`config.mk`:
```
export PLATFORM = asap7
export DESIGN_NAME = strike_scheduler_flat
export DESIGN_NICKNAME = d
export VERILOG_FILES = /design/src/rtl/strike_scheduler_if.sv /design/src/rtl/strike_scheduler.sv /design/src/flat_wrapper.sv
export SDC_FILE = /design/constraint.sdc
export NUM_CORES = 1
export LEC_CHECK = 0
export BUFFER_PORTS_ARGS = -buffer_cell BUFx2_ASAP7_75t_R
export CAP_MARGIN = 30
export CORE_MARGIN = 0.5
export CORE_UTILIZATION = 45
export CORNER = WC
export DETAILED_ROUTE_END_ITERATION = 10
export PLACE_DENSITY = 0.69
export SETUP_SLACK_MARGIN = 10.0
export SYNTH_ARGS = -nofsm -noshare
export SYNTH_HDL_FRONTEND = slang
export SYNTH_SLANG_ARGS = --single-unit
```
`constraint.sdc`:
```
# times in ps, capacitances in fF
create_clock -name i_clk_50 -period 918 [get_ports i_clk_50]
set_input_delay 45.9 -clock i_clk_50 [delete_from_list [all_inputs] [get_ports i_clk_50]]
set_output_delay 45.9 -clock i_clk_50 [all_outputs]
set_load 1 [all_outputs]
```
`src/rtl/strike_scheduler_if.sv`:
```
// Ball-state inputs and strike/status outputs of the strike scheduler.
// The scheduler takes the slave side; the ball-tracking logic or a test harness takes the master side.
interface strike_scheduler_if #(
    parameter int POS_W   = 16,
    parameter int DELAY_W = 32
) ();
    logic               i_enable;
    logic [POS_W-1:0]   i_x;
    logic [POS_W-1:0]   i_vx;
    logic [DELAY_W-1:0] i_ball_delay;
    logic [DELAY_W-1:0] i_paddle_delay;
    logic               i_abort;
    logic               o_strike_n;
    logic [3:0]         o_state;
    logic [DELAY_W-1:0] o_applied_delay;
    logic [7:0]         o_strike_count;
    logic               o_cancelled;

    modport slave (
        input  i_enable, i_x, i_vx, i_ball_delay, i_paddle_delay, i_abort,
        output o_strike_n, o_state, o_applied_delay, o_strike_count, o_cancelled
    );

    modport master (
        output i_enable, i_x, i_vx, i_ball_delay, i_paddle_delay, i_abort,
        input  o_strike_n, o_state, o_applied_delay, o_strike_count, o_cancelled
    );
endinterface

```
`src/rtl/strike_scheduler.sv`:
```
// Arms on a ball crossing the trigger line toward our goal, waits the clamped
// ball-minus-paddle delay, fires an active-low strike pulse, then holds off.
//
// state     | meaning
// ----------+-----------------------------------------------------------
// S_IDLE    | waiting for an approaching ball with arming enabled
// S_DELAY   | counting down the latched delay; cancellable
// S_STRIKE  | o_strike_n low for PULSE_LEN cycles; not cancellable
// S_HOLDOFF | re-arm blocked for HOLDOFF cycles or until abort
module strike_scheduler #(
    parameter int POS_W        = 16,
    parameter int DELAY_W      = 32,
    parameter int TRIG_X       = 300,
    parameter int APPROACH_NEG = 1,
    parameter int FIXED_LAT    = 2500000,
    parameter int MIN_DELAY    = 1000,
    parameter int MAX_DELAY    = 49999999,
    parameter int PULSE_LEN    = 8,
    parameter int HOLDOFF      = 50000000
) (
    input  logic              i_clk_50,
    input  logic              i_reset_n,
    strike_scheduler_if.slave bus
);
    localparam int CALC_W = DELAY_W + 2;
    localparam logic [POS_W-1:0]   TRIG_POS   = POS_W'(TRIG_X);
    localparam logic [DELAY_W-1:0] PULSE_LAST = DELAY_W'(PULSE_LEN - 1);
    localparam logic [DELAY_W-1:0] HOLD_LAST  = DELAY_W'(HOLDOFF - 1);

    typedef enum logic [3:0] {
        S_IDLE    = 4'b0001,
        S_DELAY   = 4'b0010,
        S_STRIKE  = 4'b0100,
        S_HOLDOFF = 4'b1000
    } state_t;

    state_t               stateReg;
    logic [DELAY_W-1:0]   counter;
    logic signed [CALC_W-1:0] rawDelay;
    logic [DELAY_W-1:0]   clampedDelay;
    logic [DELAY_W-1:0]   delayLast;
    logic                 vxNeg;
    logic                 vxPos;
    logic                 approach;

    // Two extra bits keep the subtraction from wrapping for any input pair.
    assign rawDelay = $signed({2'b00, bus.i_ball_delay}) - $signed({2'b00, bus.i_paddle_delay})
                      - CALC_W'(FIXED_LAT);

    always_comb begin
        clampedDelay = rawDelay[DELAY_W-1:0];
        if (rawDelay < CALC_W'(MIN_DELAY))
            clampedDelay = DELAY_W'(MIN_DELAY);
        else if (rawDelay > CALC_W'(MAX_DELAY))
            clampedDelay = DELAY_W'(MAX_DELAY);
    end

    assign vxNeg    = bus.i_vx[POS_W-1];
    assign vxPos    = !bus.i_vx[POS_W-1] && (bus.i_vx != '0);
    assign approach = (APPROACH_NEG != 0) ? (vxNeg && (bus.i_x < TRIG_POS))
                                          : (vxPos && (bus.i_x > TRIG_POS));

    assign delayLast   = bus.o_applied_delay - DELAY_W'(1);
    assign bus.o_state = stateReg;

    always_ff @(posedge i_clk_50) begin
        if (!i_reset_n) begin
            stateReg            <= S_IDLE;
            counter             <= '0;
            bus.o_strike_n      <= 1'b1;
            bus.o_applied_delay <= '0;
            bus.o_strike_count  <= '0;
            bus.o_cancelled     <= 1'b0;
        end else begin
            bus.o_cancelled <= 1'b0;
            case (stateReg)
                S_IDLE: begin
                    bus.o_strike_n <= 1'b1;
                    if (bus.i_enable && approach && !bus.i_abort) begin
                        bus.o_applied_delay <= clampedDelay;
                        counter             <= '0;
                        stateReg            <= S_DELAY;
                    end
                end
                S_DELAY: begin
                    if (bus.i_abort || !bus.i_enable || !approach) begin
                        stateReg        <= S_IDLE;
                        bus.o_cancelled <= 1'b1;
                    end else if (counter == delayLast) begin
                        stateReg       <= S_STRIKE;
                        counter        <= '0;
                        bus.o_strike_n <= 1'b0;
                        if (bus.o_strike_count != 8'hFF)
                            bus.o_strike_count <= bus.o_strike_count + 8'd1;
                    end else begin
                        counter <= counter + DELAY_W'(1);
                    end
                end
                S_STRIKE: begin
                    if (counter == PULSE_LAST) begin
                        stateReg       <= S_HOLDOFF;
                        counter        <= '0;
                        bus.o_strike_n <= 1'b1;
                    end else begin
                        counter <= counter + DELAY_W'(1);
                    end
                end
                S_HOLDOFF: begin
                    bus.o_strike_n <= 1'b1;
                    if (bus.i_abort || (counter == HOLD_LAST)) begin
                        stateReg <= S_IDLE;
                        counter  <= '0;
                    end else begin
                        counter <= counter + DELAY_W'(1);
                    end
                end
                default: begin
                    stateReg       <= S_IDLE;
                    counter        <= '0;
                    bus.o_strike_n <= 1'b1;
                end
            endcase
        end
    end
endmodule

```
`src/flat_wrapper.sv`:
```
// flat-port wrapper written by rule: the top's interface ports become plain ports
module strike_scheduler_flat 
#(
    parameter int POS_W        = 16,
    parameter int DELAY_W      = 32,
    parameter int TRIG_X       = 300,
    parameter int APPROACH_NEG = 1,
    parameter int FIXED_LAT    = 2500000,
    parameter int MIN_DELAY    = 1000,
    parameter int MAX_DELAY    = 49999999,
    parameter int PULSE_LEN    = 8,
    parameter int HOLDOFF      = 50000000
)
  (i_clk_50, i_reset_n, bus_i_enable, bus_i_x, bus_i_vx, bus_i_ball_delay, bus_i_paddle_delay, bus_i_abort, bus_o_strike_n, bus_o_state, bus_o_applied_delay, bus_o_strike_count, bus_o_cancelled);
  strike_scheduler_if #(.POS_W(POS_W), .DELAY_W(DELAY_W)) bus_i ();
  input  logic i_clk_50;
  input  logic i_reset_n;
  input wire logic [$bits(bus_i.i_enable)-1:0] bus_i_enable;
  input wire logic [$bits(bus_i.i_x)-1:0] bus_i_x;
  input wire logic [$bits(bus_i.i_vx)-1:0] bus_i_vx;
  input wire logic [$bits(bus_i.i_ball_delay)-1:0] bus_i_ball_delay;
  input wire logic [$bits(bus_i.i_paddle_delay)-1:0] bus_i_paddle_delay;
  input wire logic [$bits(bus_i.i_abort)-1:0] bus_i_abort;
  output wire logic [$bits(bus_i.o_strike_n)-1:0] bus_o_strike_n;
  output wire logic [$bits(bus_i.o_state)-1:0] bus_o_state;
  output wire logic [$bits(bus_i.o_applied_delay)-1:0] bus_o_applied_delay;
  output wire logic [$bits(bus_i.o_strike_count)-1:0] bus_o_strike_count;
  output wire logic [$bits(bus_i.o_cancelled)-1:0] bus_o_cancelled;
  assign bus_i.i_enable = bus_i_enable;
  assign bus_i.i_x = bus_i_x;
  assign bus_i.i_vx = bus_i_vx;
  assign bus_i.i_ball_delay = bus_i_ball_delay;
  assign bus_i.i_paddle_delay = bus_i_paddle_delay;
  assign bus_i.i_abort = bus_i_abort;
  assign bus_o_strike_n = bus_i.o_strike_n;
  assign bus_o_state = bus_i.o_state;
  assign bus_o_applied_delay = bus_i.o_applied_delay;
  assign bus_o_strike_count = bus_i.o_strike_count;
  assign bus_o_cancelled = bus_i.o_cancelled;
  strike_scheduler #(.POS_W(POS_W), .DELAY_W(DELAY_W), .TRIG_X(TRIG_X), .APPROACH_NEG(APPROACH_NEG), .FIXED_LAT(FIXED_LAT), .MIN_DELAY(MIN_DELAY), .MAX_DELAY(MAX_DELAY), .PULSE_LEN(PULSE_LEN), .HOLDOFF(HOLDOFF)) u_core (.i_clk_50(i_clk_50), .i_reset_n(i_reset_n), .bus(bus_i));
endmodule
```
# ---- Word level (Yosys, flattened, before mapping)
# Cells that the tools add are included.
dict set report word_totals {
  ff_bits 78
  word_cells 63
}
dict set report classes {
  n_addsub 5
  n_lt_le_gt_ge 3
  eq_ne 14
  muxes 19
  n_bitwise 1
  reduce_logical 15
}
# cell count
set ops {}
lappend ops {{32-bit 2-to-1 mux} 7}
lappend ops {{32-bit one-hot mux with 4 select lines} 1}
lappend ops {{34-bit by 27-bit > comparator with 1-bit output, second input constant} 1}
lappend ops {{34-bit by 11-bit < comparator with 1-bit output, second input constant} 1}
lappend ops {{34-bit by 23-bit subtractor with 34-bit output, second input constant} 1}
lappend ops {{32-bit by 32-bit subtractor with 33-bit output} 1}
lappend ops {{32-bit by 1-bit adder with 32-bit output, second input constant} 1}
lappend ops {{32-bit by 26-bit equality test with 1-bit output, second input constant} 1}
lappend ops {{32-bit by 3-bit equality test with 1-bit output, second input constant} 1}
lappend ops {{32-bit equality test} 1}
lappend ops {{32-bit by 1-bit subtractor with 32-bit output, second input constant} 1}
lappend ops {{4-bit 2-to-1 mux} 5}
lappend ops {{16-bit by 9-bit < comparator with 1-bit output, second input constant} 1}
lappend ops {{4-bit one-hot mux with 4 select lines} 1}
lappend ops {{8-bit by 1-bit adder with 8-bit output, second input constant} 1}
lappend ops {{2-bit by 1-bit inequality test with 1-bit output, second input constant} 4}
lappend ops {{8-bit inequality test, second input constant} 1}
lappend ops {{4-bit AND reduction} 2}
lappend ops {{2-bit AND reduction} 3}
lappend ops {{4-bit by 1-bit equality test with 1-bit output, second input constant} 1}
lappend ops {{4-bit by 2-bit equality test with 1-bit output, second input constant} 1}
lappend ops {{4-bit by 3-bit equality test with 1-bit output, second input constant} 1}
lappend ops {{4-bit equality test, second input constant} 1}
lappend ops {{1-bit 2-to-1 mux} 4}
lappend ops {{8 further kinds} 14}

# ---- Longest topological paths before layout
# Gate-level depths: netlist of run 1.
dict set report depth {
  word_depth 6
  depth_mapped 18
}

# ---- Least setup slack after synthesis of run 1
# OpenSTA, ideal clock, no wires.
dict set report synth_path {
  path_type {reg-to-reg}
  from {reg u_core.counter[1]}
  to {reg u_core.counter[31]}
  arrival_time_ps 951.0
  required_ps 889.9
  setup_slack_ps -61.1
  path_stages_with_launch 15
  cell_sequence {DFFHQNx1 > OR3x1 > OR4x1 > OR3x1 > OR4x1 > OR2x2 > OR3x1 > OR3x1 > OR4x1 > OR3x1 > OR3x1 > OR3x1 > OR5x1 > XOR2x2 > AND2x2}
}
dict set report synth_between {
  elab_chain_cells 4
}
# element line_no
set synth_rtl {}
lappend synth_rtl {{start, declared} strike_scheduler.sv:38} ;# logic [DELAY_W-1:0] counter;
lappend synth_rtl {{start signal, assigned} strike_scheduler.sv:96} ;# counter <= counter + DELAY_W'(1);
lappend synth_rtl {{start signal, assigned} strike_scheduler.sv:105} ;# counter <= counter + DELAY_W'(1);
lappend synth_rtl {{start signal, assigned} strike_scheduler.sv:114} ;# counter <= counter + DELAY_W'(1);
lappend synth_rtl {{32-bit by 1-bit adder with 32-bit output (tied with other cells)} {strike_scheduler.sv:96, strike_scheduler.sv:105, strike_scheduler.sv:114}}
lappend synth_rtl {{32-bit 2-to-1 mux / 1-bit logical OR (equally long branches)} {strike_scheduler.sv:89, strike_scheduler.sv:110}}
lappend synth_rtl {{32-bit 2-to-1 mux (on tied branches)} {strike_scheduler.sv:86, strike_scheduler.sv:110}}
lappend synth_rtl {{32-bit one-hot mux with 4 select lines *} strike_scheduler.sv:76} ;# case (stateReg)
# Every way passes the cells marked *; elsewhere a longest branch is shown, timed or not. The select of a mux whose other input is x is not followed.
# A chain may end at the register's enable or synchronous reset.

# ---- Worst setup path after layout of run 1
dict set report layout_path {
  from {reg u_core.counter[2]}
  to {reg u_core.counter[31]}
}
# The elaborated chain is that of the path after synthesis.

==> tab_implementation.tex, run 1 <==
\begin{tabular}{lr}
\hline
Metric & Value \\
\hline
\multicolumn{2}{l}{\textbf{Status}} \\
Status & finished clean \\
\multicolumn{2}{l}{\textbf{Timing}} \\
Worst-case clock skew & 6.94 ps \\
Final setup violation count & 0 \\
Count of pins over their slew limit & 0 \\
Relative slew slack & 34.4\% \\
Fin Setup TNS & 0 ps \\
Maximum clock rate & 1110 MHz \\
Portion of the clock cycle consumed by the worst path in the final layout & 97.9\% \\
Min Tclk post-route & 899 ps \\
Worst path setup slack after routing & 19.5 ps \\
Slew at the pin closest to its max-slew limit & 210 ps \\
Setup repair after global routing missed its margin & true \\
Hold Vio Cnt, Final & 0 \\
\multicolumn{2}{l}{\textbf{Critical path}} \\
CP cell instances & OR3x1, OR4x1, OR3x1, OR4x1, OR2x2, OR3x1, OR3x1, OR4x1, OR3x1, OR3x1, OR3x1, OR5x1, XOR2x2, AND2x2 \\
Internal reg-to-reg setup slack & 19 ps \\
Cell count of the worst reg-to-reg path & 14 \\
Setup Crit Path Kind & reg2reg \\
Cell family contributing the most delay on the critical path & simple AND/OR/NAND/NOR gates \\
Worst setup path endpoint & u\_core.counter[31] \\
Endpoint of the worst register-to-register path & u\_core.counter[31] \\
Buf/Inv on CP & 0 \\
Top cell by count, worst path & OR3x1\_ASAP7\_75t\_R \\
Startpoint of the most critical setup path & u\_core.counter[2] \\
Max Fanout on Critical Path & 4 \\
Arr. time, crit path & 973 ps \\
Element type at the critical path end & flop \\
Data required time of the critical path & 993 ps \\
Critical Path Start Type & flop \\
Slowest cell on crit path & DFFHQNx1\_ASAP7\_75t\_R \\
Reg-to-reg startpoint & u\_core.counter[2] \\
Delay of the slowest critical-path stage & 87 ps \\
Levels on crit path & 14 \\
\multicolumn{2}{l}{\textbf{Yosys}} \\
Adder-Cell Fraction of Synth Area & 2.08\% \\
XOR/XNOR Fraction of Synth Area & 15.3\% \\
Synthesized instance count & 1117 \\
Cell Area, Synth & 130 µm² \\
Avg Inst Size Synth & 0.116 µm² \\
Proportion of synthesized chip area in sequential cells & 16.2\% \\
Count of synthesis-stage warnings from yosys & 1 \\
Flops \& latches, synth & 72 \\
Distinct cells, synth & 39 \\
Main combinational cell family by area after synthesis & simple AND/OR/NAND/NOR gates \\
Complex-gate fraction of the synthesized area & 27.1\% \\
Share of synthesized cell area in and, or, nand and nor gates & 31.6\% \\
\multicolumn{2}{l}{\textbf{Layout}} \\
Filler cells & 1577 \\
Net total in the final layout & 1376 \\
N\_diodes & 0 \\
Final cell utilization of the core & 52.1\% \\
Post-route cell area & 147 µm² \\
Growth of design area from synthesis to finish & 13.5\% \\
Post-layout instance count excluding filler cells & 1403 \\
Share of layout cells above drive strength 1 & 43.5\% \\
\multicolumn{2}{l}{\textbf{Hold path}} \\
Hold Path Class & in2reg \\
\multicolumn{2}{l}{\textbf{Global route}} \\
First-pass GRT wire length & 4250 µm \\
Leftover overflow at the end of global routing & 0 \\
Combined global-route utilization of all metal layers & 9.73\% \\
Vias in the first global route & 9494 \\
Maximum number of pins on one net before global-route repair & 31 \\
\multicolumn{2}{l}{\textbf{Clock network}} \\
Buffer depth of the longest clock path & 2 \\
Total number of H-tree levels & 3 \\
CTS Sinks & 72 \\
TritonCTS clock tree & built \\
Source-to-sink clock delay at the later pin of the worst-skew pair & 93 ps \\
Clock root buffer & BUFx4\_ASAP7\_75t\_R \\
Number of buffers created by CTS & 9 \\
Number of buffers inserted by hold repair at cts & 0 \\
Clock transition time at the flip-flop clock pins of the worst setup and hold paths & 37 ps \\
\multicolumn{2}{l}{\textbf{Placed design}} \\
Placed Cells & 1378 \\
Total cell area at the placement stage & 144 µm² \\
Detailed placer's ending HPWL & 2190 µm \\
Port-buffer cells & 122 \\
Placer's final routability congestion estimate & 0.549 \\
Dpl ws & -12.7 ps \\
\multicolumn{2}{l}{\textbf{Power and ir drop}} \\
Total power per unit cell area & 2010 nW/µm² \\
Leakage Power & 1860 nW \\
Max IR drop VDD & 1.01 mV \\
\multicolumn{2}{l}{\textbf{Floorplanning}} \\
Total Die Area & 323 µm² \\
CORE AREA & 283 µm² \\
Die outline width & 18.0 µm \\
Io pins & 146 \\
Die Span Y & 18.0 µm \\
Initial cell density of the core & 45.9\% \\
Count of standard-cell rows & 62 \\
\multicolumn{2}{l}{\textbf{Drt}} \\
Post-detailed-route via-to-cell ratio & 7.27 \\
Post-route ant nets & 0 \\
Post-DR wirelength/cell & 1.86 µm \\
Number of design rule violations left after detail routing & 0 \\
DR iter-0 viols & 234 \\
Length of the first detailed-routing pass in iterations & 4 \\
Wirelength, routed & 2620 µm \\
Total vias in the final route & 10200 \\
\multicolumn{2}{l}{\textbf{Flow run}} \\
Number of max-cap violations & 0 \\
\hline
\end{tabular}
-- cell families after synthesis --
logic type                 count (synthesis)
and+or+nand+nor                          429
AOI/OAI and AO/OA                        281
buffers and inverters                    190
xor gates and xnor gates                 124
DFF                                       72
adders and majority gates                 20
other                                      1
-- tightest hold or removal path, stage by stage --
cell and delay (ps):
BUFx2_ASAP7_75t_R 54, OAI21x1_ASAP7_75t_R 23, OAI21x1_ASAP7_75t_R 15
-- per-stage QoR --
stage / hold WS [ps] / total power [mW]
final: 26.3 / 0.296
after global routing: 23.2 / 0.306
after CTS: 21.7 / 0.297
after detailed placement: 88.0 / 0.228
after global placement: 87.1 / 0.227
after floorplan: 78.2 / 0.201
-- layer usage --
layer / routed length [µm] / global-route usage (%) / vias to the layer above
M4: 121 / 1.01 / 89
M3: 1390 / 21.8 / 410
M5: 55 / 1.76 / 2
M1: - / - / 4266
M6: 1 / 0 / 0
M2: 1050 / 22.1 / 5435
M7: 0 / 0 / -
-- cell usage after synthesis --
master,n,area [µm²]
AND2x2_ASAP7_75t_R,89,7.79
AND3x1_ASAP7_75t_R,58,5.07
AND4x1_ASAP7_75t_R,24,2.45
AND5x1_ASAP7_75t_R,14,1.63
AO211x2_ASAP7_75t_R,8,1.87
AO21x1_ASAP7_75t_R,90,7.87
AO221x1_ASAP7_75t_R,9,1.31
AO222x2_ASAP7_75t_R,1,0.175
AO22x1_ASAP7_75t_R,8,1.05
AO31x2_ASAP7_75t_R,10,2.33
AO32x1_ASAP7_75t_R,29,3.38
AOI211x1_ASAP7_75t_R,13,2.27
AOI21x1_ASAP7_75t_R,16,1.87
AOI221x1_ASAP7_75t_R,8,1.63
AOI22x1_ASAP7_75t_R,5,0.729
BUFx2_ASAP7_75t_R,56,4.08
BUFx3_ASAP7_75t_R,1,0.0875
DFFHQNx1_ASAP7_75t_R,72,21.0
FAx1_ASAP7_75t_R,1,0.204
INVx1_ASAP7_75t_R,133,5.82
MAJx2_ASAP7_75t_R,19,2.49
NAND2x1_ASAP7_75t_R,50,4.37
NAND3x1_ASAP7_75t_R,18,2.89
NOR2x1_ASAP7_75t_R,57,4.99
NOR3x1_ASAP7_75t_R,8,1.28
OA211x2_ASAP7_75t_R,22,2.57
OA21x2_ASAP7_75t_R,23,2.35
OA221x2_ASAP7_75t_R,1,0.233
OA22x2_ASAP7_75t_R,3,0.437
OA31x2_ASAP7_75t_R,8,1.75
OAI21x1_ASAP7_75t_R,20,2.33
OAI22x1_ASAP7_75t_R,7,1.02
OR2x2_ASAP7_75t_R,29,2.54
OR3x1_ASAP7_75t_R,37,3.24
OR4x1_ASAP7_75t_R,31,3.16
OR5x1_ASAP7_75t_R,14,1.63
TIELOx1_ASAP7_75t_R,1,0.0437
XNOR2x2_ASAP7_75t_R,105,16.8
XOR2x2_ASAP7_75t_R,19,3.05
-- registers in the layout, indices dropped and copies added, names as in the netlist --
register / count
u_core.bus.o_applied_delay: 26
u_core.bus.o_state: 4
u_core.bus.o_strike_n: 1
u_core.bus.o_cancelled: 1
u_core.counter: 32
u_core.bus.o_strike_count: 8
-- worst min-delay path by stage --
stage / start / endpoint / slack (ps) / depth (start not counted)
after CTS: i_reset_n / u_core.counter[13] / 22 / 3
after detailed placement: u_core.counter[10] / u_core.counter[10] / 88 / 1
after floorplan: u_core.bus.o_applied_delay[25] / u_core.bus.o_applied_delay[25] / 78 / 1
after global routing: i_reset_n / u_core.counter[13] / 23 / 3
final: i_reset_n / u_core.counter[18] / 26 / 3
after global placement: u_core.counter[10] / u_core.counter[10] / 87 / 1
-- final cells by class --
| type | instances | area, µm² | share of cell area [%] |
|---|---|---|---|
| repair buffers | 199 | 14.8 | 10.0 |
| tie cells | 6 | 0.262 | 0.178 |
| inverters | 133 | 5.83 | 3.96 |
| clock inverters | 1 | 0.0729 | 0.0495 |
| well taps | 124 | 3.62 | 2.45 |
| multi-input cells | 854 | 99.2 | 67.3 |
| clock buffers | 14 | 2.55 | 1.73 |
| flip-flops and latches | 72 | 21.0 | 14.2 |
-- report_power, final --
part | switching (mW) | internal [mW]
Combinational | 0.0724 | 0.0759
Sequential | 0.000658 | 0.0738
Clock | 0.0267 | 0.0449
Total | 0.0997 | 0.195
-- timing repair --
item,in CTS,in global routing
setup endpoints to repair,1,12
pin swaps,1,7
cloned,0,0
endpoints found under the hold margin,0,0
setup buffers,1,9
gates resized for setup,0,3
-- cells in the final DEF, fill, tap and decap left out, types with 4 or more instances in the layout --
cell,instances
DFFHQNx1_ASAP7_75t_R,72
AO221x1_ASAP7_75t_R,9
AND4x1_ASAP7_75t_R,24
OAI21x1_ASAP7_75t_R,20
AND3x1_ASAP7_75t_R,58
OA31x2_ASAP7_75t_R,8
AO22x1_ASAP7_75t_R,8
OR5x1_ASAP7_75t_R,14
OA21x2_ASAP7_75t_R,23
INVx1_ASAP7_75t_R,132
NAND2x1_ASAP7_75t_R,49
AOI221x1_ASAP7_75t_R,8
BUFx4_ASAP7_75t_R,9
NOR3x1_ASAP7_75t_R,8
TIELOx1_ASAP7_75t_R,6
AOI211x1_ASAP7_75t_R,13
OR4x1_ASAP7_75t_R,31
AND5x1_ASAP7_75t_R,12
AO31x2_ASAP7_75t_R,10
BUFx2_ASAP7_75t_R,192
AOI22x1_ASAP7_75t_R,5
OA211x2_ASAP7_75t_R,22
NOR2x1_ASAP7_75t_R,57
OR2x2_ASAP7_75t_R,29
AOI21x1_ASAP7_75t_R,16
OAI22x1_ASAP7_75t_R,7
OR3x1_ASAP7_75t_R,36
AO32x1_ASAP7_75t_R,29
XOR2x2_ASAP7_75t_R,19
AO211x2_ASAP7_75t_R,8
BUFx3_ASAP7_75t_R,4
AO21x1_ASAP7_75t_R,90
AND2x2_ASAP7_75t_R,89
XNOR2x2_ASAP7_75t_R,105
MAJx2_ASAP7_75t_R,19
NAND3x1_ASAP7_75t_R,18
No activity file was read; power rests on OpenSTA's default activity.
==> run 2, diff against run 1 <==
--- a/config.mk
+++ b/config.mk
@@ -5,13 +5,13 @@
 export SDC_FILE = /design/constraint.sdc
 export NUM_CORES = 1
 export LEC_CHECK = 0
+export ABC_AREA = 1
 export BUFFER_PORTS_ARGS = -buffer_cell BUFx2_ASAP7_75t_R
 export CAP_MARGIN = 30
-export CORE_MARGIN = 0.5
 export CORE_UTILIZATION = 45
 export CORNER = WC
 export DETAILED_ROUTE_END_ITERATION = 10
-export PLACE_DENSITY = 0.69
+export PLACE_DENSITY = 0.68
 export SETUP_SLACK_MARGIN = 10.0
 export SYNTH_ARGS = -nofsm -noshare
 export SYNTH_HDL_FRONTEND = slang
==> run 2 against run 1 <==
  * First-iteration DRC count fell by 49%
  * Synthesized area rose by 21%
  * Sequential cell count did not move
  * Synthesized cell count rose by 32%
  * Critical path depth rose by 5
  * Setup slack improved by 37 ps
  * Critical path type unchanged
  * Largest cell class unchanged
  * Largest power group unchanged
==> tab_implementation.tex, run 2 <==
\begin{tabular}{lr}
\hline
Metric & Value \\
\hline
\multicolumn{2}{l}{\textbf{Status}} \\
Status & finished clean \\
\multicolumn{2}{l}{\textbf{Yosys}} \\
Cell types occupying the most area after synthesis & NAND2x1\_ASAP7\_75t\_R, DFFHQNx1\_ASAP7\_75t\_R, XOR2x2\_ASAP7\_75t\_R, AOI21x1\_ASAP7\_75t\_R, NOR2x1\_ASAP7\_75t\_R \\
Avg Inst Size Synth & 0.107 µm² (-8.1\%) \\
Synthesized instance count & 1469 (+32\%) \\
XOR/XNOR Fraction of Synth Area & 14.9\% (-0.40 points) \\
Most repeated cell in the gate-level netlist after synthesis & NAND2x1\_ASAP7\_75t\_R \\
Distinct cells, synth & 36 (-7.7\%) \\
Share of synthesized cell area in and, or, nand and nor gates & 39.4\% (+7.8 points) \\
Complex-gate fraction of the synthesized area & 23.4\% (-3.7 points) \\
Fraction of registers with async set or reset after synthesis & 0\% (unchanged) \\
Main combinational cell family by area after synthesis & simple AND/OR/NAND/NOR gates \\
Proportion of synthesized chip area in sequential cells & 13.4\% (-2.8 points) \\
Share of Yosys cell area claimed by the top area cell type & 14.6\% (-1.6 points) \\
Top cells by count, synth & NAND2x1\_ASAP7\_75t\_R, INVx1\_ASAP7\_75t\_R, NOR2x1\_ASAP7\_75t\_R \\
Cell Area, Synth & 157 µm² (+21\%) \\
Count of synthesis-stage warnings from yosys & 1 (unchanged) \\
Top FF cell, synth & DFFHQNx1\_ASAP7\_75t\_R \\
Most area-hungry cell type in the Yosys netlist & NAND2x1\_ASAP7\_75t\_R \\
Adder-Cell Fraction of Synth Area & 0.297\% (-1.8 points) \\
Flops \& latches, synth & 72 (unchanged) \\
\multicolumn{2}{l}{\textbf{Drt}} \\
Post-detailed-route via-to-cell ratio & 6.61 (-9.0\%) \\
Length of the first detailed-routing pass in iterations & 3 (-1) \\
Number of design rule violations left after detail routing & 0 (unchanged) \\
Post-route ant nets & 0 (unchanged) \\
DR iter-0 viols & 120 (-49\%) \\
Post-DR wirelength/cell & 1.79 µm (-3.9\%) \\
Wirelength, routed & 3130 µm (+20\%) \\
Total vias in the final route & 11500 (+13\%) \\
\multicolumn{2}{l}{\textbf{Critical path}} \\
Slowest cell on crit path & DFFHQNx1\_ASAP7\_75t\_R \\
Buf/Inv on CP & 1 (+1) \\
Endpoint of the worst register-to-register path & u\_core.counter[21] \\
Levels on crit path & 19 (+5) \\
Max Fanout on Critical Path & 14 (+10) \\
Setup Crit Path Kind & reg2reg \\
Critical Path Start Type & flop \\
CP cell instances & AND3x1, NAND2x1, NOR2x1, NAND2x1, NOR2x1, AND3x2, NAND3x1, NOR3x1, NAND3x2, NOR3x2, NAND2x2, XOR2x2, NOR2x1, NAND3x1, NOR2x1, OAI21x1, BUFx6f, NAND2x1, AOI21x1 \\
Top cell by count, worst path & NOR2x1\_ASAP7\_75t\_R \\
Data required time of the critical path & 986 ps (-7 ps) \\
Startpoint of the most critical setup path & u\_core.bus.o\_applied\_delay[1] \\
Cell family contributing the most delay on the critical path & simple AND/OR/NAND/NOR gates \\
Internal reg-to-reg setup slack & 57 ps (+37 ps) \\
Delay of the slowest critical-path stage & 94 ps (+7 ps) \\
Worst setup path endpoint & u\_core.counter[21] \\
Reg-to-reg startpoint & u\_core.bus.o\_applied\_delay[1] \\
Element type at the critical path end & flop \\
Cell count of the worst reg-to-reg path & 19 (+5) \\
Arr. time, crit path & 929 ps (-44 ps) \\
\multicolumn{2}{l}{\textbf{Timing}} \\
Setup repair after global routing missed its margin & true \\
Worst-case clock skew & 7.64 ps (+0.699 ps) \\
Min Tclk post-route & 861 ps (-37.2 ps) \\
Fin Setup TNS & 0 ps (unchanged) \\
Worst hold margin & 16.5 ps (-9.71 ps) \\
Slew at the pin closest to its max-slew limit & 238 ps (+27.9 ps) \\
Relative slew slack & 25.7\% (-8.7 points) \\
Count of pins over their slew limit & 0 (unchanged) \\
Final setup violation count & 0 (unchanged) \\
Portion of the clock cycle consumed by the worst path in the final layout & 93.8\% (-4.1 points) \\
Hold Vio Cnt, Final & 0 (unchanged) \\
Maximum clock rate & 1160 MHz (+4.3\%) \\
\multicolumn{2}{l}{\textbf{Clock network}} \\
Buffer depth of the longest clock path & 2 (unchanged) \\
Clock root buffer & BUFx4\_ASAP7\_75t\_R \\
Source-to-sink clock delay at the later pin of the worst-skew pair & 94 ps (about the same) \\
Number of buffers created by CTS & 9 (unchanged) \\
TritonCTS clock tree & built \\
Clock transition time at the flip-flop clock pins of the worst setup and hold paths & 38 ps (about the same) \\
Total number of H-tree levels & 3 (unchanged) \\
CTS Sinks & 72 (unchanged) \\
\multicolumn{2}{l}{\textbf{Floorplanning}} \\
Count of standard-cell rows & 68 (+9.7\%) \\
Die outline width & 20.7 µm (+15\%) \\
Total Die Area & 427 µm² (+32\%) \\
Initial cell density of the core & 45.9\% (about the same) \\
Die Span Y & 20.7 µm (+15\%) \\
Io pins & 146 (unchanged) \\
CORE AREA & 342 µm² (+21\%) \\
\multicolumn{2}{l}{\textbf{Placed design}} \\
Detailed placer's ending HPWL & 2750 µm (+25\%) \\
Port-buffer cells & 122 (unchanged) \\
Placer's final routability congestion estimate & 0.543 (-1.1\%) \\
\multicolumn{2}{l}{\textbf{Power and ir drop}} \\
Leakage Power & 2030 nW (+8.9\%) \\
Total power per unit cell area & 2070 nW/µm² (+3.1\%) \\
Max IR drop VDD & 0.941 mV (-6.9\%) \\
\multicolumn{2}{l}{\textbf{Flow run}} \\
Number of max-cap violations & 0 (unchanged) \\
\multicolumn{2}{l}{\textbf{Global route}} \\
Maximum number of pins on one net before global-route repair & 45 (+45\%) \\
Leftover overflow at the end of global routing & 0 (unchanged) \\
Vias in the first global route & 11100 (+17\%) \\
Combined global-route utilization of all metal layers & 8.99\% (-0.74 points) \\
First-pass GRT wire length & 5130 µm (+21\%) \\
\multicolumn{2}{l}{\textbf{Layout}} \\
Share of layout cells above drive strength 1 & 25.9\% (-18 points) \\
N\_diodes & 0 (unchanged) \\
Net total in the final layout & 1705 (+24\%) \\
Largest register FFs & 32 (unchanged) \\
Largest registers & u\_core.counter x32, u\_core.bus.o\_applied\_delay x26, u\_core.bus.o\_strike\_count x8 \\
Filler cells & 1908 (+21\%) \\
Most frequent cells in the layout & NAND2x1\_ASAP7\_75t\_R, INVx1\_ASAP7\_75t\_R, NOR2x1\_ASAP7\_75t\_R \\
Most common cell after layout, fill and taps aside & NAND2x1\_ASAP7\_75t\_R \\
Largest register by flop count & u\_core.counter \\
Growth of design area from synthesis to finish & 9.50\% \\
\multicolumn{2}{l}{\textbf{Hold path}} \\
Hold Path Class & in2reg \\
\hline
\end{tabular}
==> run 2: metrics by stage <==
step	util, %	setup slack (ps)	instance area, µm²	power, mW	instances
2_1_floorplan	-	39.5	157	0.272	1474
3_3_place_gp	49.5	17.7	169	0.302	1725
3_5_place_dp	49.5	6.75	169	0.304	1725
4_1_cts	50.1	18.5	171	0.357	1742
5_1_grt	50.2	9.47	172	0.371	1745
6_report	50.2	56.7	172	0.356	1745
==> run 2: kinds of logic (layout without fill, tap and decap cells) <==
group / after synthesis / count (layout)
compound gates: 327 / 327
fa+ha+maj: 3 / 3
simple gates: 648 / 648
xor+xnor: 146 / 146
buf+inv: 272 / 407
flops: 72 / 72
other cells: 1 / 6
==> run 2: worst min path at each step <==
| stage | cells after the start | to | slack, ps | startpoint |
|---|---|---|---|---|
| floorplan | 1 | u_core.bus.o_cancelled | 50 | i_reset_n |
| global placement | 2 | u_core.bus.o_cancelled | 95 | i_reset_n |
| detailed placement | 2 | u_core.bus.o_cancelled | 95 | i_reset_n |
| CTS | 3 | u_core.bus.o_cancelled | 14 | i_reset_n |
| global route | 3 | u_core.bus.o_cancelled | 12 | i_reset_n |
| finish | 3 | u_core.bus.o_cancelled | 17 | i_reset_n |
==> run 2: what timing repair did <==
action	4_1_cts	5_1_grt
gates resized for setup	0	4
setup buffers	0	3
hold endpoints to repair	2	0
hold buffers	1	0
endpoints found under the setup margin	0	38
==> run 2: worst reg2reg max path, stage by stage, from the launching register on <==
cell                  delay (ps)
DFFHQNx1_ASAP7_75t_R          94
AND3x1_ASAP7_75t_R            47
NAND2x1_ASAP7_75t_R           31
NOR2x1_ASAP7_75t_R            29
NAND2x1_ASAP7_75t_R           31
NOR2x1_ASAP7_75t_R            37
AND3x2_ASAP7_75t_R            49
NAND3x1_ASAP7_75t_R           43
NOR3x1_ASAP7_75t_R            44
NAND3x2_ASAP7_75t_R           48
NOR3x2_ASAP7_75t_R            42
NAND2x2_ASAP7_75t_R           46
XOR2x2_ASAP7_75t_R            44
NOR2x1_ASAP7_75t_R            25
NAND3x1_ASAP7_75t_R           33
NOR2x1_ASAP7_75t_R            37
OAI21x1_ASAP7_75t_R           56
BUFx6f_ASAP7_75t_R            58
NAND2x1_ASAP7_75t_R           26
AOI21x1_ASAP7_75t_R           20
==> run 2: power by group <==
part           internal [mW]  leakage (nW)  switching, mW  total, mW
registers             0.0770           182        0.00135     0.0785
logic                 0.0807          1810          0.140      0.222
clock network         0.0275          33.4         0.0277     0.0552
total                  0.185          2030          0.169      0.356
==> run 2: cell type report <==
class                   instances  area, µm²  share of cell area, %
inverters                     241       10.8                   6.26
clock buffers                  13       1.66                  0.967
well taps                     136       3.97                   2.31
flip-flops and latches         72       21.0                   12.2
tie cells                       6      0.262                  0.153
clock inverters                 3      0.248                  0.144
multi-input cells            1124        123                   71.4
repair buffers                150       11.3                   6.57
==> run 2: metal layers <==
metal | up-vias | wire [µm] | global-route usage (%)
M1 | 4895 | - | -
M5 | 0 | 88 | 1.82
M6 | 0 | 0 | 0
M2 | 6156 | 1220 | 19.8
M7 | - | 0 | 0
M3 | 407 | 1640 | 19.8
M4 | 85 | 181 | 1.78
==> run 3, diff against run 2 <==
--- a/config.mk
+++ b/config.mk
@@ -6,12 +6,11 @@
 export NUM_CORES = 1
 export LEC_CHECK = 0
 export ABC_AREA = 1
-export BUFFER_PORTS_ARGS = -buffer_cell BUFx2_ASAP7_75t_R
 export CAP_MARGIN = 30
 export CORE_UTILIZATION = 45
 export CORNER = WC
 export DETAILED_ROUTE_END_ITERATION = 10
-export PLACE_DENSITY = 0.68
+export DONT_BUFFER_PORTS = 1
 export SETUP_SLACK_MARGIN = 10.0
 export SYNTH_ARGS = -nofsm -noshare
 export SYNTH_HDL_FRONTEND = slang
==> run 3 against run 2 <==
  * Final cell count is 7.0% lower
  * Combinational power is 4% lower
  * Sequential share of layout area is 0.65 points higher
  * Critical path depth stayed put
  * Clock power is 14% higher
  * Core utilization is 2.6 points lower
  * Final area is 5.1% lower
  * Global-route usage hardly changed
  * Clock skew is 0.20 ps higher
  * Worst hold slack worse by 4.2 ps
  * Clock-buffer cell count is 2 higher
  * Maximum frequency is 0.12% higher
==> tab_implementation.tex, run 3 (synthesis results as in run 2) <==
\begin{tabular}{lr}
\hline
Metric & Value \\
\hline
\multicolumn{2}{l}{\textbf{Critical path}} \\
Critical Path Start Type & flop \\
Max Fanout on Critical Path & 10 (-4) \\
Cell count of the worst reg-to-reg path & 19 (unchanged) \\
Reg-to-reg startpoint & u\_core.bus.o\_applied\_delay[1] \\
Endpoint of the worst register-to-register path & u\_core.counter[23] \\
Element type at the critical path end & flop \\
Data required time of the critical path & 986 ps (about the same) \\
Arr. time, crit path & 928 ps (about the same) \\
Internal reg-to-reg setup slack & 58 ps (about the same) \\
Setup Crit Path Kind & reg2reg \\
\multicolumn{2}{l}{\textbf{Clock network}} \\
Number of buffers created by CTS & 9 (unchanged) \\
Source-to-sink clock delay at the later pin of the worst-skew pair & 95 ps (about the same) \\
Clock transition time at the flip-flop clock pins of the worst setup and hold paths & 37 ps (about the same) \\
Buffer depth of the longest clock path & 2 (unchanged) \\
Clock root buffer & BUFx4\_ASAP7\_75t\_R \\
TritonCTS clock tree & built \\
Total number of H-tree levels & 3 (unchanged) \\
CTS Sinks & 72 (unchanged) \\
\multicolumn{2}{l}{\textbf{Drt}} \\
Post-detailed-route via-to-cell ratio & 6.72 (+1.6\%) \\
Wirelength, routed & 3160 µm (+0.90\%) \\
DR iter-0 viols & 116 (-3.3\%) \\
Post-route ant nets & 0 (unchanged) \\
Number of design rule violations left after detail routing & 0 (unchanged) \\
Total vias in the final route & 10900 (-5.5\%) \\
Length of the first detailed-routing pass in iterations & 5 (+2) \\
Post-DR wirelength/cell & 1.94 µm (+8.5\%) \\
\multicolumn{2}{l}{\textbf{Layout}} \\
Net total in the final layout & 1583 (-7.2\%) \\
Largest register by flop count & u\_core.counter \\
N\_diodes & 0 (unchanged) \\
Share of layout cells above drive strength 1 & 19.8\% (-6.1 points) \\
Growth of design area from synthesis to finish & 3.94\% \\
Final cell utilization of the core & 47.7\% (-2.6 points) \\
Most frequent cells in the layout & NAND2x1\_ASAP7\_75t\_R, INVx1\_ASAP7\_75t\_R, NOR2x1\_ASAP7\_75t\_R \\
Largest register FFs & 32 (unchanged) \\
Largest registers & u\_core.counter x32, u\_core.bus.o\_applied\_delay x26, u\_core.bus.o\_strike\_count x8 \\
Most common cell after layout, fill and taps aside & NAND2x1\_ASAP7\_75t\_R \\
\multicolumn{2}{l}{\textbf{Hold path}} \\
Start point of the worst hold path & bus\_i\_abort \\
Hold-critical path depth & 4 (+1) \\
Capture endpoint of the worst hold path & u\_core.bus.o\_state[3] \\
Hold Path Class & in2reg \\
\multicolumn{2}{l}{\textbf{Placed design}} \\
Placer's final routability congestion estimate & 0.554 (+2.0\%) \\
Detailed placer's ending HPWL & 2770 µm (+0.91\%) \\
Port-buffer cells & 0 (-100\%) \\
\multicolumn{2}{l}{\textbf{Global route}} \\
Leftover overflow at the end of global routing & 0 (unchanged) \\
Maximum number of pins on one net before global-route repair & 48 (+6.7\%) \\
Combined global-route utilization of all metal layers & 9.00\% (about the same) \\
First-pass GRT wire length & 5030 µm (-1.9\%) \\
Vias in the first global route & 10500 (-5.1\%) \\
\multicolumn{2}{l}{\textbf{Floorplanning}} \\
Count of standard-cell rows & 68 (unchanged) \\
Die Span Y & 20.7 µm (unchanged) \\
Total Die Area & 427 µm² (unchanged) \\
Io pins & 146 (unchanged) \\
CORE AREA & 342 µm² (unchanged) \\
Initial cell density of the core & 45.9\% (unchanged) \\
Die outline width & 20.7 µm (unchanged) \\
\multicolumn{2}{l}{\textbf{Timing}} \\
Fin Setup TNS & 0 ps (unchanged) \\
Min Tclk post-route & 860 ps (-1.04 ps) \\
Relative slew slack & 30.9\% (+5.3 points) \\
Maximum clock rate & 1160 MHz (+0.12\%) \\
Portion of the clock cycle consumed by the worst path in the final layout & 93.7\% (-0.11 points) \\
Slew at the pin closest to its max-slew limit & 221 ps (-16.8 ps) \\
Worst-case clock skew & 7.84 ps (+0.198 ps) \\
Hold Vio Cnt, Final & 0 (unchanged) \\
Setup repair after global routing missed its margin & false \\
Final setup violation count & 0 (unchanged) \\
Count of pins over their slew limit & 0 (unchanged) \\
\multicolumn{2}{l}{\textbf{Power and ir drop}} \\
Leakage Power & 1860 nW (-8.3\%) \\
Max IR drop VDD & 0.766 mV (-19\%) \\
Total power per unit cell area & 2170 nW/µm² (+4.9\%) \\
\multicolumn{2}{l}{\textbf{Flow run}} \\
Number of max-cap violations & 0 (unchanged) \\
\multicolumn{2}{l}{\textbf{Status}} \\
Status & finished clean \\
\hline
\end{tabular}
[run 3: layer usage]
metal  global-route usage, %  routed length, µm  share of wire (%)
M7                         0                  0                  0
M6                         0                  0                  0
M5                      1.56                 72                2.3
M4                      2.00                185                5.9
M3                      20.6               1690                 54
M2                      18.9               1210                 38
[run 3: final cells by class]
type / instances / area, µm²
Multi-Input combinational cell: 1124 / 123
Clock buffer: 15 / 2.14
Fill cell: 1889 / 179
Tie cell: 6 / 0.262
Timing Repair Buffer: 28 / 2.22
Tap cell: 136 / 3.97
Clock inverter: 1 / 0.102
Inverter: 241 / 10.8
Sequential cell: 72 / 21.0
[run 3: critical path, stage by stage (launching register included)]
cell and delay [ps]:
DFFHQNx1_ASAP7_75t_R 94, AND3x1_ASAP7_75t_R 46, NAND2x1_ASAP7_75t_R 31, NOR2x1_ASAP7_75t_R 30
NAND2x1_ASAP7_75t_R 32, NOR2x1_ASAP7_75t_R 36, AND3x2_ASAP7_75t_R 41, NAND3x1_ASAP7_75t_R 36
NOR3x1_ASAP7_75t_R 51, NAND3x2_ASAP7_75t_R 51, NOR3x2_ASAP7_75t_R 42, NAND2x2_ASAP7_75t_R 43
XOR2x2_ASAP7_75t_R 44, NOR2x1_ASAP7_75t_R 26, NAND3x1_ASAP7_75t_R 34, NOR2x1_ASAP7_75t_R 45
OAI21x1_ASAP7_75t_R 43, BUFx3_ASAP7_75t_R 60, NAND2x1_ASAP7_75t_R 23, AOI21x1_ASAP7_75t_R 19
[run 3: metrics by stage]
step / hold slack (ps) / area (µm²) / worst slack [ps] / std cells / power [mW]
after global placement: 50.6 / 160 / 34.5 / 1602 / 0.295
after global routing: 10.0 / 163 / 10.4 / 1623 / 0.369
after CTS: 8.62 / 163 / 27.6 / 1621 / 0.357
after floorplan: 49.8 / 157 / 39.5 / 1474 / 0.272
after detailed placement: 50.8 / 160 / 33.3 / 1602 / 0.296
final: 12.3 / 163 / 57.8 / 1623 / 0.355
[run 3: power by group]
part / switching [mW] / internal [mW] / total [mW]
clock network: 0.0274 / 0.0357 / 0.0631
logic: 0.136 / 0.0755 / 0.213
registers: 0.00141 / 0.0770 / 0.0786
total: 0.165 / 0.188 / 0.355
[run 3: how the worst max path moves through the flow]
stage | start | end | slack (ps) | depth (start not counted)
2_1_floorplan | bus_i_paddle_delay[0] | u_core.bus.o_applied_delay[21] | 40 | 22
3_3_place_gp | bus_i_paddle_delay[0] | u_core.bus.o_applied_delay[25] | 35 | 22
3_5_place_dp | bus_i_paddle_delay[0] | u_core.bus.o_applied_delay[25] | 33 | 22
4_1_cts | u_core.bus.o_applied_delay[1] | u_core.counter[10] | 28 | 19
5_1_grt | u_core.bus.o_applied_delay[1] | u_core.counter[26] | 10 | 19
6_report | u_core.bus.o_applied_delay[1] | u_core.counter[23] | 58 | 19
[run 3: repair_timing]
| action | 4_1_cts | 5_1_grt |
|---|---|---|
| endpoints found under the setup margin | 0 | 36 |
| setup buffers | 0 | 2 |
| hold endpoints to repair | 9 | 0 |
| hold buffers | 3 | 0 |
| gates resized for setup | 0 | 4 |
